## src/rtl/dnc_iter_engine_if.sv

```systemverilog
// Handshake bundle for dnc_iter_engine: ciphertext in, plaintext out, plus busy flag.
// The engine connects through the slave modport, the producer/consumer side through master.
interface dnc_iter_engine_if #(
    parameter int WIDTH = 19
);
    logic             in_valid;
    logic             in_ready;
    logic [WIDTH-1:0] input_data;
    logic [WIDTH-1:0] key;
    logic             out_valid;
    logic             out_ready;
    logic [WIDTH-1:0] output_data;
    logic             busy;

    modport master (
        output in_valid, input_data, key, out_ready,
        input  in_ready, out_valid, output_data, busy
    );

    modport slave (
        input  in_valid, input_data, key, out_ready,
        output in_ready, out_valid, output_data, busy
    );
endinterface

```

## src/rtl/dnc_iter_engine.sv

```systemverilog
// Iterative decryptor: undoes ROUNDS add-rotate-xor rounds, one per clock,
// walking the round keys from ROUNDS-1 down to 0.
module dnc_iter_engine #(
    parameter int WIDTH  = 19,
    parameter int ROUNDS = 5,
    parameter int ROT    = 3
) (
    input  logic            clk,
    input  logic            rst_n,
    dnc_iter_engine_if.slave bus
);
    localparam int RW = (ROUNDS > 1) ? $clog2(ROUNDS) : 1;

    typedef enum logic [1:0] {IDLE, RUN, DONE} state_t;

    state_t           state_q, state_d;
    logic [WIDTH-1:0] work_q, work_d;
    logic [WIDTH-1:0] key_q, key_d;
    logic [RW-1:0]    rnd_q, rnd_d;

    logic [WIDTH-1:0] roundKey;
    logic [WIDTH-1:0] diff;
    logic [WIDTH-1:0] decOut;

    // Inverse round: subtract the round key, rotate right by ROT, then xor the key back out
    always_comb begin
        roundKey = (key_q << rnd_q) | (key_q >> (WIDTH - 32'(rnd_q)));
        diff     = work_q - roundKey;
        decOut   = {diff[ROT-1:0], diff[WIDTH-1:ROT]} ^ roundKey;
    end

    always_ff @(posedge clk) begin
        if (!rst_n) begin
            state_q <= IDLE;
            work_q  <= '0;
            key_q   <= '0;
            rnd_q   <= '0;
        end else begin
            state_q <= state_d;
            work_q  <= work_d;
            key_q   <= key_d;
            rnd_q   <= rnd_d;
        end
    end

    always_comb begin
        state_d         = state_q;
        work_d          = work_q;
        key_d           = key_q;
        rnd_d           = rnd_q;
        bus.in_ready    = 1'b0;
        bus.out_valid   = 1'b0;
        bus.busy        = 1'b1;
        bus.output_data = work_q;

        case (state_q)
            IDLE: begin
                bus.in_ready = 1'b1;
                bus.busy     = 1'b0;
                if (bus.in_valid) begin
                    work_d  = bus.input_data;
                    key_d   = bus.key;
                    rnd_d   = RW'(ROUNDS - 1);
                    state_d = RUN;
                end
            end
            RUN: begin
                work_d = decOut;
                if (rnd_q == '0) begin
                    state_d = DONE;
                end else begin
                    rnd_d = rnd_q - RW'(1);
                end
            end
            DONE: begin
                bus.out_valid = 1'b1;
                if (bus.out_ready) begin
                    state_d = IDLE;
                end
            end
            default: begin
                state_d = IDLE;
            end
        endcase
    end
endmodule

```

## src/flat_wrapper.sv

```systemverilog
// flat-port wrapper written by rule: the top's interface ports become plain ports
module dnc_iter_engine_flat 
#(
    parameter int WIDTH  = 19,
    parameter int ROUNDS = 5,
    parameter int ROT    = 3
)
  (clk, rst_n, bus_in_valid, bus_input_data, bus_key, bus_out_ready, bus_in_ready, bus_out_valid, bus_output_data, bus_busy);
  dnc_iter_engine_if #(.WIDTH(WIDTH)) bus_i ();
  input  logic clk;
  input  logic rst_n;
  input wire logic [$bits(bus_i.in_valid)-1:0] bus_in_valid;
  input wire logic [$bits(bus_i.input_data)-1:0] bus_input_data;
  input wire logic [$bits(bus_i.key)-1:0] bus_key;
  input wire logic [$bits(bus_i.out_ready)-1:0] bus_out_ready;
  output wire logic [$bits(bus_i.in_ready)-1:0] bus_in_ready;
  output wire logic [$bits(bus_i.out_valid)-1:0] bus_out_valid;
  output wire logic [$bits(bus_i.output_data)-1:0] bus_output_data;
  output wire logic [$bits(bus_i.busy)-1:0] bus_busy;
  assign bus_i.in_valid = bus_in_valid;
  assign bus_i.input_data = bus_input_data;
  assign bus_i.key = bus_key;
  assign bus_i.out_ready = bus_out_ready;
  assign bus_in_ready = bus_i.in_ready;
  assign bus_out_valid = bus_i.out_valid;
  assign bus_output_data = bus_i.output_data;
  assign bus_busy = bus_i.busy;
  dnc_iter_engine #(.WIDTH(WIDTH), .ROUNDS(ROUNDS), .ROT(ROT)) u_core (.clk(clk), .rst_n(rst_n), .bus(bus_i));
endmodule
```

## config.mk

```make
export PLATFORM = ihp-sg13g2
export DESIGN_NAME = dnc_iter_engine_flat
export DESIGN_NICKNAME = d
export VERILOG_FILES = /design/src/rtl/dnc_iter_engine_if.sv /design/src/rtl/dnc_iter_engine.sv /design/src/flat_wrapper.sv
export SDC_FILE = /design/constraint.sdc
export NUM_CORES = 1
export LEC_CHECK = 0
export BUFFER_PORTS_ARGS = -buffer_cell sg13g2_buf_4
export CAP_MARGIN = 15
export CORE_UTILIZATION = 45
export CTS_CLUSTER_DIAMETER = 50
export DETAILED_ROUTE_END_ITERATION = 8
export PLACE_DENSITY = 0.75
export SLEW_MARGIN = 20
export SYNTH_ARGS = -nofsm -noshare
export SYNTH_HDL_FRONTEND = slang
export SYNTH_SLANG_ARGS = --single-unit
```

## constraint.sdc

```tcl
create_clock -name clk -period 2.8 [get_ports clk]
set_input_delay 0.42 -clock clk [delete_from_list [all_inputs] [get_ports clk]]
set_output_delay 0.42 -clock clk [all_outputs]
set_load 0.02 [all_outputs]
```

# Yosys cells after proc, flatten, opt, wreduce, memory -nomap -nowiden
# Index checks and enable logic that the tools add are counted.
# Widths: inputs -> output; s select.
# word_totals
reg_bits	43
elab_cells	36
# classes
shifts	2
addsub	3
bitwise_logic	2
muxes	12
n_reduce_logical	7
eq_ne	6
# op_table
cell	n
$pmux 19 s2	1
$shr 19x32->19	1
$mux 19	1
$or 19x19->19	1
$shl 19x3->19	1
$sub 19x19->19	1
$xor 19x19->19	1
$mux 2	3
$mux 3	2
$ne 2x2->1 const B	3
$pmux 2 s3	1
$pmux 3 s2	1
$reduce_and 3->1	2
$sub 5x3->6 const A	1
$reduce_and 2->1	2
$logic_not 3->1	1
$mux 1	3
$sub 3x1->3 const B	1
$eq 2x1->1 const B	1
$eq 2x2->1 const B	1
$logic_not 2->1	1
$ne 2x1->1 const B	1
$reduce_bool 2->1	1

# Depth between registers and ports, before layout
# Gate-level depths: netlist (run 1).
# depth
word_depth	6
depth_mapped	14

# Worst setup path before layout (run 1)
# Ideal clock, no wire load.
# synth_timing
kind	reg-to-reg
start	register u_core.rnd_q[0]
end	register u_core.work_q[10], in the netlist u_core.bus.output_data[10]
path_slack_ns	0.755
path_buffers	2
t_required_ns	2.680
stages_incl_launch_ff	13
arrival_time_ns	1.925
setup_time_ns	0.120
cell_sequence	dfrbpq_1 -> buf_16 -> mux2_2 -> mux4_1 -> a22oi_1 -> a221oi_1 -> o21ai_1 -> a22oi_1 -> buf_2 -> or2_1 -> a221oi_1 -> or3_1 -> and4_1
# synth_via
elab_chain_cells	6
elab_cells_between_ends	7
cone_classes	2 x add/sub; 2 x shift; 1 x mux; 2 x bitwise
# synth_lines
element	line_no	source
start: declaration	dnc_iter_engine.sv:19	logic [RW-1:0] rnd_q, rnd_d;
start signal: assignment	dnc_iter_engine.sv:42	rnd_q <= rnd_d;
$sub 5x3->6	dnc_iter_engine.sv:27	roundKey = (key_q << rnd_q) | (key_q >> (WIDTH - 32'(rnd_q)));
$shr 19x32->19	dnc_iter_engine.sv:27	
$or 19x19->19 *	dnc_iter_engine.sv:27	
$sub 19x19->19	dnc_iter_engine.sv:28	diff = work_q - roundKey;
$xor 19x19->19 *	dnc_iter_engine.sv:29	decOut = {diff[ROT-1:0], diff[WIDTH-1:ROT]} ^ roundKey;
$pmux 19 s2 *	dnc_iter_engine.sv:56	case (state_q)
end signal: assignment	dnc_iter_engine.sv:40	work_q <= work_d;
end: declaration	dnc_iter_engine.sv:17	logic [WIDTH-1:0] work_q, work_d;
# Every way passes the cells marked *; elsewhere a longest branch is shown, timed or not.
# A chain may end at the register's enable or synchronous reset.

# Worst setup path after layout (run 1)
# layout_timing
start	register u_core.rnd_q[0]
end	register u_core.work_q[13], in the netlist u_core.bus.output_data[13]
# Same word-level chain as after synthesis.

==> results of run 1 <==
-- routing by layer --
layer   wire, um  up-vias  GRT usage
Metal4       494        3   0.001235
Metal3      6297       72     0.1189
Metal5        27        -          0
Metal1         -     1909          -
Metal2      7334     1623     0.1931
-- registers in the layout, summed over array words and instances, names as in the netlist --
name / flops
u_core.state_q: 2
u_core.rnd_q: 3
u_core.key_q: 19
u_core.bus.output_data: 19
-- worst register-to-register path, delay by kind of cell, from the launching register on --
| kind | cells | stage delay, ps |
|---|---|---|
| AO/OA/AOI/OAI | 5 | 1120 |
| XOR/XNOR | 1 | 130 |
| buffers and inverters | 1 | 180 |
| flip-flops | 1 | 260 |
| multiplexers | 2 | 400 |
| AND/OR/NAND/NOR | 2 | 330 |
-- how the worst max path moves through the flow --
stage / startpoint / end
4_1_cts: u_core.rnd_q[0]$_SDFFE_PN0P_ / u_core.bus.output_data[13]$_SDFFE_PN0P_
6_report: u_core.rnd_q[0]$_SDFFE_PN0P_ / u_core.bus.output_data[13]$_SDFFE_PN0P_
3_5_place_dp: u_core.rnd_q[0]$_SDFFE_PN0P_ / u_core.bus.output_data[13]$_SDFFE_PN0P_
2_1_floorplan: u_core.rnd_q[0]$_SDFFE_PN0P_ / u_core.bus.output_data[10]$_SDFFE_PN0P_
5_1_grt: u_core.rnd_q[0]$_SDFFE_PN0P_ / u_core.bus.output_data[13]$_SDFFE_PN0P_
3_3_place_gp: u_core.rnd_q[0]$_SDFFE_PN0P_ / u_core.bus.output_data[13]$_SDFFE_PN0P_
-- power by group through the flow --
| stage | sequential (mW) | combinational, mW | clock [mW] |
|---|---|---|---|
| CTS | 0.950 | 0.715 | 0.287 |
| floorplan | 0.963 | 0.527 | 0 |
| finish | 0.949 | 0.717 | 0.274 |
| global placement | 0.959 | 0.697 | 0 |
| global route | 0.956 | 0.790 | 0.312 |
| detailed placement | 0.961 | 0.709 | 0 |
-- layout by cell type, fill, tap and decap left out, types with 3 or more instances in the layout --
master and instances:
a21oi_1 37, a221oi_1 8, a22oi_1 6, and2_1 9, and3_1 3, buf_1 35
buf_4 72, dfrbpq_1 43, inv_1 30, mux2_1 24, mux2_2 4, mux4_1 19
nand2_1 55, nand2b_1 8, nand3_1 26, nand4_1 3, nor2_1 38, nor2b_1 6
nor3_1 21, o21ai_1 38, or2_1 4, tiehi 43, xnor2_1 47
-- kinds of logic after synthesis --
family | after synthesis | share of synthesized area
other cells | 1 | 0.001028
flops | 43 | 0.2982
simple gates | 184 | 0.2232
buf+inv | 65 | 0.07578
compound gates | 91 | 0.1256
xor+xnor | 49 | 0.1007
mux | 47 | 0.1754
-- through the flow --
stage          setup slack [ps]  hold slack [ps]  total power [mW]
6_report                  262.0            326.8             1.939
5_1_grt                   17.46            332.5             2.058
4_1_cts                   299.9            326.6             1.951
3_5_place_dp              309.6            314.4             1.670
3_3_place_gp              385.2            312.6             1.656
2_1_floorplan             754.9            287.5             1.490
-- cell type report --
cell class	count	area [um^2]
Timing Repair Buffer	100	1187
Inverter	27	150.6
Clock buffer	9	130.6
Sequential cell	43	2107
Fill cell	882	6768
Multi-Input combinational cell	371	4414
Clock inverter	5	27.22
Tie cell	43	312.1
-- synthesized netlist by cell type, drive strengths merged --
library cell	number
nand2b	8
and2	9
nor2b	6
buf	38
and4	2
nand4	3
nor2	39
o21ai	38
inv	27
nand2	55
tiehi	1
nand3	26
dfrbpq	43
a221oi	8
or4	2
mux2	28
a21o	2
a21oi	37
nand3b	1
or3	1
xnor2	47
nor3	21
xor2	2
a22oi	6
mux4	19
nor4	4
and3	3
or2	4
==> results.yml, run 1 <==
status:
  status: "complete, no violations"
setup_path:
  crit_top_cell: "a221oi_1"
  reg2reg_from: "u_core.rnd_q[0]$_SDFFE_PN0P_"
  cpMaxStageDelayCell: "a221oi_1"
  critPathKind: "register to register"
  rr_worst_depth: 11
  r2r-end: "u_core.bus.output_data[13]$_SDFFE_PN0P_"
  cpPeakStageDelay_ps: 410
  ff2ff_setup_slack_ps: 260
  crit_fanout: 8
  worstSetupEndpointType: "register"
  startpoint_type: "register"
  arrival_ps: 2650
  crit_cells: 11
  crit_family: "compound AO/OA/AOI/OAI gates"
  crit_required_ps: 2910
  cp_cell_sequence: "buf_2 > mux2_2 > mux4_1 > nand3_1 > a221oi_1 > o21ai_1 > a221oi_1 > a221oi_1 > nor4_2 > xnor2_1 > a21oi_1"
  crit_buf_inv: 1
floorplan:
  die_h_um: 160.3
  taps: 0
  initial_utilization: 0.4679
  fp-row-count: 32
  dieArea_um2: 25690
  io_pins: 64
  core_um2: 15100
  die_w_um: 160.3
finish:
  fin_cells: 598
  utilization: 0.5517
  layout.nets: 637
  antenna_cells: 0
  final_layout_size_suffix_gt1_frac: 0.1388
  area_growth_pct: 17.90
  final_area_um2: 8328
clock_tree:
  cts_sinks: 43
  hold_buffers: 0
  cts_max_level: 3
  cts_buffers: 9
  root_buffer: "buf_4"
  cts_resized: 0
  clk_pin_slew_ps: 50
  clock_path_buffers: 2
  clk_latency_ps: 230
  cts_tree: "built"
  post-cts-setup-buffer-count: 0
global_route:
  grt_overflow: 0
  grt_usage: 0.07610
  first_global_vias: 3680
  grt_pass1_wl_mm: 22.98
  antenna_found_initial: 0
  grt_max_degree: 9
timing:
  period_needed_ps: 2538
  drv_fanout: 0
  finalSetupViolations: 0
  layout_worst_path_cycle_share: 0.9064
  fin_setup_tns_ps: 0
  fin_worst_skew_ps: 7.676
  worst_pin_slew_ps: 412.7
  hold_viol_final: 0
  finalMaxSlewViolations: 0
  maxSlewHeadroom: 0.8354
  clock.fmax_ghz: 0.3940
  rsz0062_at_grt: "no"
placed_design:
  place_congestion: 0.5095
  placed_cells: 584
  placed_area_um2: 8170
  dp_hpwl_mm: 11.79
  io_buffers: 63
min_path:
  hold_class: "register to register"
  min_to: "u_core.key_q[2]$_SDFFE_PN0P_"
  holdPathStages: 2
  holdCritStartpoint: "u_core.key_q[2]$_SDFFE_PN0P_"
routing:
  drt_pre_antenna_iters: 4
  postRouteAntennaNets: 0
  wl_per_cell_um: 23.67
  via_per_inst: 6.032
  vias: 3607
  drt-total-wl_mm: 14.15
  first_iter_violations: 220
  drc: 0
power:
  pwr-share-clk: 0.141
  power.density_nw_per_um2: 232.9
  internal_power_mw: 1.370
  p_sw_mw: 0.5686
  p_seq_frac: 0.489
  max-vdd-ir-drop_mv: 7.709
  switching_share: 0.2932
  comb_power_share: 0.369
  p_leak_nw: 460.7
synth:
  yosys.cell_types.count: 36
  syn_area_um2: 7063
  synth.top_cell.area_share: 0.2982
  ys_warn_count: 1
  postSynthCellCount: 480
  yosysSeqAreaShare: 0.2982
  ys_ff_latch: 43
  synth_top_area_cell: "dfrbpq_1"
  postSynthAreaPerCell_um2: 14.72
  netlist_top_cells_area: "dfrbpq_1 (30%), mux4_1 (10%), xnor2_1 (9.7%), mux2_1 (6.2%), nand2_1 (5.7%)"
run:
  max-cap-violations: 0
Note: power is estimated with default switching activity, not from simulation.
==> run 2: changes to the inputs <==
==> constraint.sdc (replaced) <==
create_clock -name clk -period 2.8 [get_ports clk]
set_input_delay 0.14 -clock clk [delete_from_list [all_inputs] [get_ports clk]]
set_output_delay 0.14 -clock clk [all_outputs]
set_load 0.02 [all_outputs]
==> results.yml, run 2 (synthesis gave the netlist of run 1 again) <==
finish:
  antenna_cells: 0
  final_layout_size_suffix_gt1_frac: 0.1355
  area_growth_pct: 17.85
  fin_cells: 598
  fill_cells: 878
  layout_commonest_cell: "buf_4"
  layout.nets: 637
  final_area_um2: 8324
  final_cell_mix: "buf_4 (72), nand2_1 (55), xnor2_1 (47)"
placed_design:
  placed_area_um2: 8167
  place_congestion: 0.5020
  dp_hpwl_mm: 12.10
  placed_cells: 584
  io_buffers: 63
  dp_slack_ps: 250.4
setup_path:
  ff2ff_setup_slack_ps: 220
  crit_cells: 11
  critPathKind: "register to register"
  crit_buf_inv: 1
  crit_fanout: 8
  cp_cell_sequence: "buf_1 > mux2_2 > mux4_1 > nand3_1 > a221oi_1 > o21ai_1 > a221oi_1 > a21o_1 > and3_1 > nor3_1 > nor3_1"
  arrival_ps: 2690
  cpMaxStageDelayCell: "a221oi_1"
  cp-endpoint: "u_core.bus.output_data[12]$_SDFFE_PN0P_"
  cpPeakStageDelay_ps: 410
  reg2reg_from: "u_core.rnd_q[0]$_SDFFE_PN0P_"
  cp-startpoint: "u_core.rnd_q[0]$_SDFFE_PN0P_"
  rr_worst_depth: 11
  r2r-end: "u_core.bus.output_data[12]$_SDFFE_PN0P_"
  startpoint_type: "register"
  worstSetupEndpointType: "register"
  crit_required_ps: 2900
  crit_family: "compound AO/OA/AOI/OAI gates"
timing:
  clock.fmax_ghz: 0.3871
  fin_worst_skew_ps: 7.574
  drv_fanout: 0
  layout_worst_path_cycle_share: 0.9226
  hold_viol_final: 0
  timing.final.ws_setup_ps: 216.8
  period_needed_ps: 2583
  finalSetupViolations: 0
  fin_setup_tns_ps: 0
  maxSlewHeadroom: 0.8277
  worst_pin_slew_ps: 431.9
  rsz0062_at_grt: "no"
  finalMaxSlewViolations: 0
routing:
  postRouteAntennaNets: 0
  drt-total-wl_mm: 14.49
  first_iter_violations: 237
  wl_per_cell_um: 24.23
  drc: 0
  wirelength_metal2_mm: 7.586
  drt_pre_antenna_iters: 4
  dr_wl_metal4_um: 550
  wl_metal3_mm: 6.351
  via_per_inst: 6.090
  vias: 3642
clock_tree:
  cts_sinks: 43
  cts_max_level: 3
  post-cts-setup-buffer-count: 0
  cts_buffers: 9
  cts_tree: "built"
  clock_path_buffers: 2
  clk_pin_slew_ps: 50
  root_buffer: "buf_4"
  hold_buffers: 0
  clk_latency_ps: 240
  cts_resized: 0
min_path:
  hold_class: "primary input to register"
floorplan:
  initial_utilization: 0.4679
  die_w_um: 160.3
  fp-row-count: 32
  taps: 0
  die_h_um: 160.3
  dieArea_um2: 25690
  core_um2: 15100
  io_pins: 64
power:
  max-vdd-ir-drop_mv: 2.797
  power_mw: 1.937
  p_leak_nw: 460.9
  power.density_nw_per_um2: 232.7
global_route:
  grt_overflow: 0
  grt_max_degree: 9
  antenna_found_initial: 0
  first_global_vias: 3708
  grt_pass1_wl_mm: 23.44
  grt_usage: 0.07706
status:
  status: "complete, no violations"
run:
  max-cap-violations: 0
-- run 2: routing by layer --
metal / up-vias / share of wire / track usage
Metal3: 91 / 0.44 / 0.1224
Metal5: - / 0 / 0
Metal1: 1911 / - / -
Metal4: 0 / 0.038 / 0.0001764
Metal2: 1640 / 0.52 / 0.1940
-- run 2: area by class of cell --
cell class	count	area, um^2	share of cell area
Sequential cell	43	2107	0.2531
Clock buffer	9	130.6	0.01569
Multi-Input combinational cell	371	4414	0.5303
Clock inverter	5	27.22	0.003269
Inverter	27	150.6	0.01809
Timing Repair Buffer	100	1183	0.1421
Tie cell	43	312.1	0.03749
-- run 2: report_power, final --
part           switching, mW  internal (mW)
registers             0.0435          0.905
logic                  0.377          0.342
clock network          0.146          0.124
total                  0.567           1.37
-- run 2: worst min path at each step --
stage                                 startpoint                            end  slack, ps  depth (start not counted)
floorplan                             bus_key[0]   u_core.key_q[0]$_SDFFE_PN0P_        250                          2
global placement    u_core.key_q[2]$_SDFFE_PN0P_   u_core.key_q[2]$_SDFFE_PN0P_        310                          2
detailed placement  u_core.key_q[2]$_SDFFE_PN0P_   u_core.key_q[2]$_SDFFE_PN0P_        310                          2
CTS                                  bus_key[14]  u_core.key_q[14]$_SDFFE_PN0P_         70                          3
global route                         bus_key[14]  u_core.key_q[14]$_SDFFE_PN0P_         60                          3
finish                               bus_key[17]  u_core.key_q[17]$_SDFFE_PN0P_         80                          3
-- run 2: tightest hold or removal path: cells and delay by family --
family,cells,cell delay [ps]
AOI/OAI and AO/OA,1,50
buffers and inverters,1,60
and+or+nand+nor,1,30
-- run 2: per-stage QoR --
| stage | utilization | hold slack, ps |
|---|---|---|
| 6_report | 0.5514 | 78.43 |
| 5_1_grt | 0.5514 | 56.86 |
| 4_1_cts | 0.5514 | 70.54 |
| 2_1_floorplan | - | 249.3 |
| 3_5_place_dp | 0.5410 | 311.8 |
| 3_3_place_gp | 0.5410 | 308.5 |
==> run 3: changes to the inputs <==
--- a/config.mk
+++ b/config.mk
@@ -13,2 +13,3 @@
 export PLACE_DENSITY = 0.75
+export SKIP_CTS_REPAIR_TIMING = 1
 export SLEW_MARGIN = 20
==> constraint.sdc (replaced) <==
create_clock -name clk -period 2.8 [get_ports clk]
set_input_delay 0.56 -clock clk [delete_from_list [all_inputs] [get_ports clk]]
set_output_delay 0.56 -clock clk [all_outputs]
set_load 0.02 [all_outputs]
==> results.yml, run 3 (synthesis gave the netlist of run 1 again) <==
status:
  status: "complete, no violations"
clock_tree:
  cts_buffers: 9
  cts_tree: "built"
  root_buffer: "buf_4"
  clock_path_buffers: 2
  clk_pin_slew_ps: 50
  clk_latency_ps: 240
  cts_sinks: 43
  cts_max_level: 3
setup_path:
  worstSetupEndpointType: "register"
  crit_fanout: 7
  startpoint_type: "register"
  crit_required_ps: 2920
  critPathKind: "register to register"
  arrival_ps: 2680
power:
  max-vdd-ir-drop_mv: 5.264
  power.density_nw_per_um2: 233.4
  p_leak_nw: 459.9
timing:
  fin_hold_ws_ps: 323.0
  timing.final.ws_setup_ps: 234.6
  fin_worst_skew_ps: 7.186
  worst_pin_slew_ps: 373.3
  finalMaxSlewViolations: 0
  hold_viol_final: 0
  maxSlewHeadroom: 0.8511
  rsz0062_at_grt: "no"
  finalSetupViolations: 0
  fin_setup_tns_ps: 0
  period_needed_ps: 2565
  clock.fmax_ghz: 0.3898
  drv_fanout: 0
  layout_worst_path_cycle_share: 0.9162
finish:
  final_layout_size_suffix_gt1_frac: 0.1383
  layout_commonest_cell: "buf_4"
  area_growth_pct: 18.19
  fill_cells: 873
  layout.nets: 639
  final_cell_mix: "buf_4 (73), nand2_1 (55), xnor2_1 (47)"
  antenna_cells: 0
routing:
  first_iter_violations: 299
  drt-total-wl_mm: 14.01
  drc: 0
  via_per_inst: 5.900
  vias: 3540
  drt_pre_antenna_iters: 4
  wl_per_cell_um: 23.35
  postRouteAntennaNets: 0
placed_design:
  dp_slack_ps: 277.6
  dp_hpwl_mm: 11.67
  place_congestion: 0.5095
  io_buffers: 63
global_route:
  grt_pass1_wl_mm: 22.87
  antenna_found_initial: 0
  grt_max_degree: 9
  first_global_vias: 3610
  grt_overflow: 0
  grt_usage: 0.07587
min_path:
  hold_class: "register to register"
floorplan:
  initial_utilization: 0.4679
  dieArea_um2: 25690
  core_um2: 15100
  die_h_um: 160.3
  fp-row-count: 32
  io_pins: 64
  die_w_um: 160.3
  taps: 0
run:
  max-cap-violations: 0
==> run 3: critical path, stage by stage (launching register included) <==
cell and delay (ps):
dfrbpq_1 250, buf_1 200, buf_1 170, mux2_1 230, mux4_1 300, xnor2_1 180
and4_1 210, nor2b_1 110, a221oi_1 180, o21ai_1 100, nand4_1 240, or4_1 240
nand3_1 50
==> run 3: layout make-up <==
type	count	area, um^2	area share
flip-flops and latches	43	2107	0.2523
repair buffers	102	1207	0.1445
clock inverters	5	27.22	0.003260
tie cells	43	312.1	0.03738
multi-input cells	371	4414	0.5288
clock buffers	9	130.6	0.01565
inverters	27	150.6	0.01804
==> run 3: stage by stage <==
step	std cells	total power, mW	util	instance area, um^2
6_report	600	1.948	0.5530	8348
5_1_grt	600	2.064	0.5530	8348
3_3_place_gp	584	1.656	0.5416	8176
3_5_place_dp	584	1.670	0.5416	8176
4_1_cts	598	1.951	0.5520	8334
2_1_floorplan	522	1.490	-	7368
==> run 3: worst paths after layout <==
check	from	cells past startpoint	slack, ps	to
max	u_core.rnd_q[0]$_SDFFE_PN0P_	12	230	u_core.bus.output_data[14]$_SDFFE_PN0P_
min	u_core.key_q[2]$_SDFFE_PN0P_	2	320	u_core.key_q[2]$_SDFFE_PN0P_
min reg2reg	u_core.key_q[2]$_SDFFE_PN0P_	2	320	u_core.key_q[2]$_SDFFE_PN0P_
max reg2reg	u_core.rnd_q[0]$_SDFFE_PN0P_	12	230	u_core.bus.output_data[14]$_SDFFE_PN0P_
==> run 3: report_power, final <==
group	internal (mW)	switching (mW)	total (mW)
registers	0.905	0.0450	0.950
logic	0.346	0.377	0.723
clock network	0.124	0.151	0.275
total	1.37	0.573	1.95
==> run 3: metal layers <==
metal / vias to the layer above / track usage / part of all wire / wire length [um]
Metal1: 1909 / - / - / -
Metal2: 1578 / 0.1928 / 0.53 / 7443
Metal3: 51 / 0.1193 / 0.45 / 6243
Metal4: 2 / 0 / 0.022 / 311
Metal5: - / 0 / 0.00071 / 10
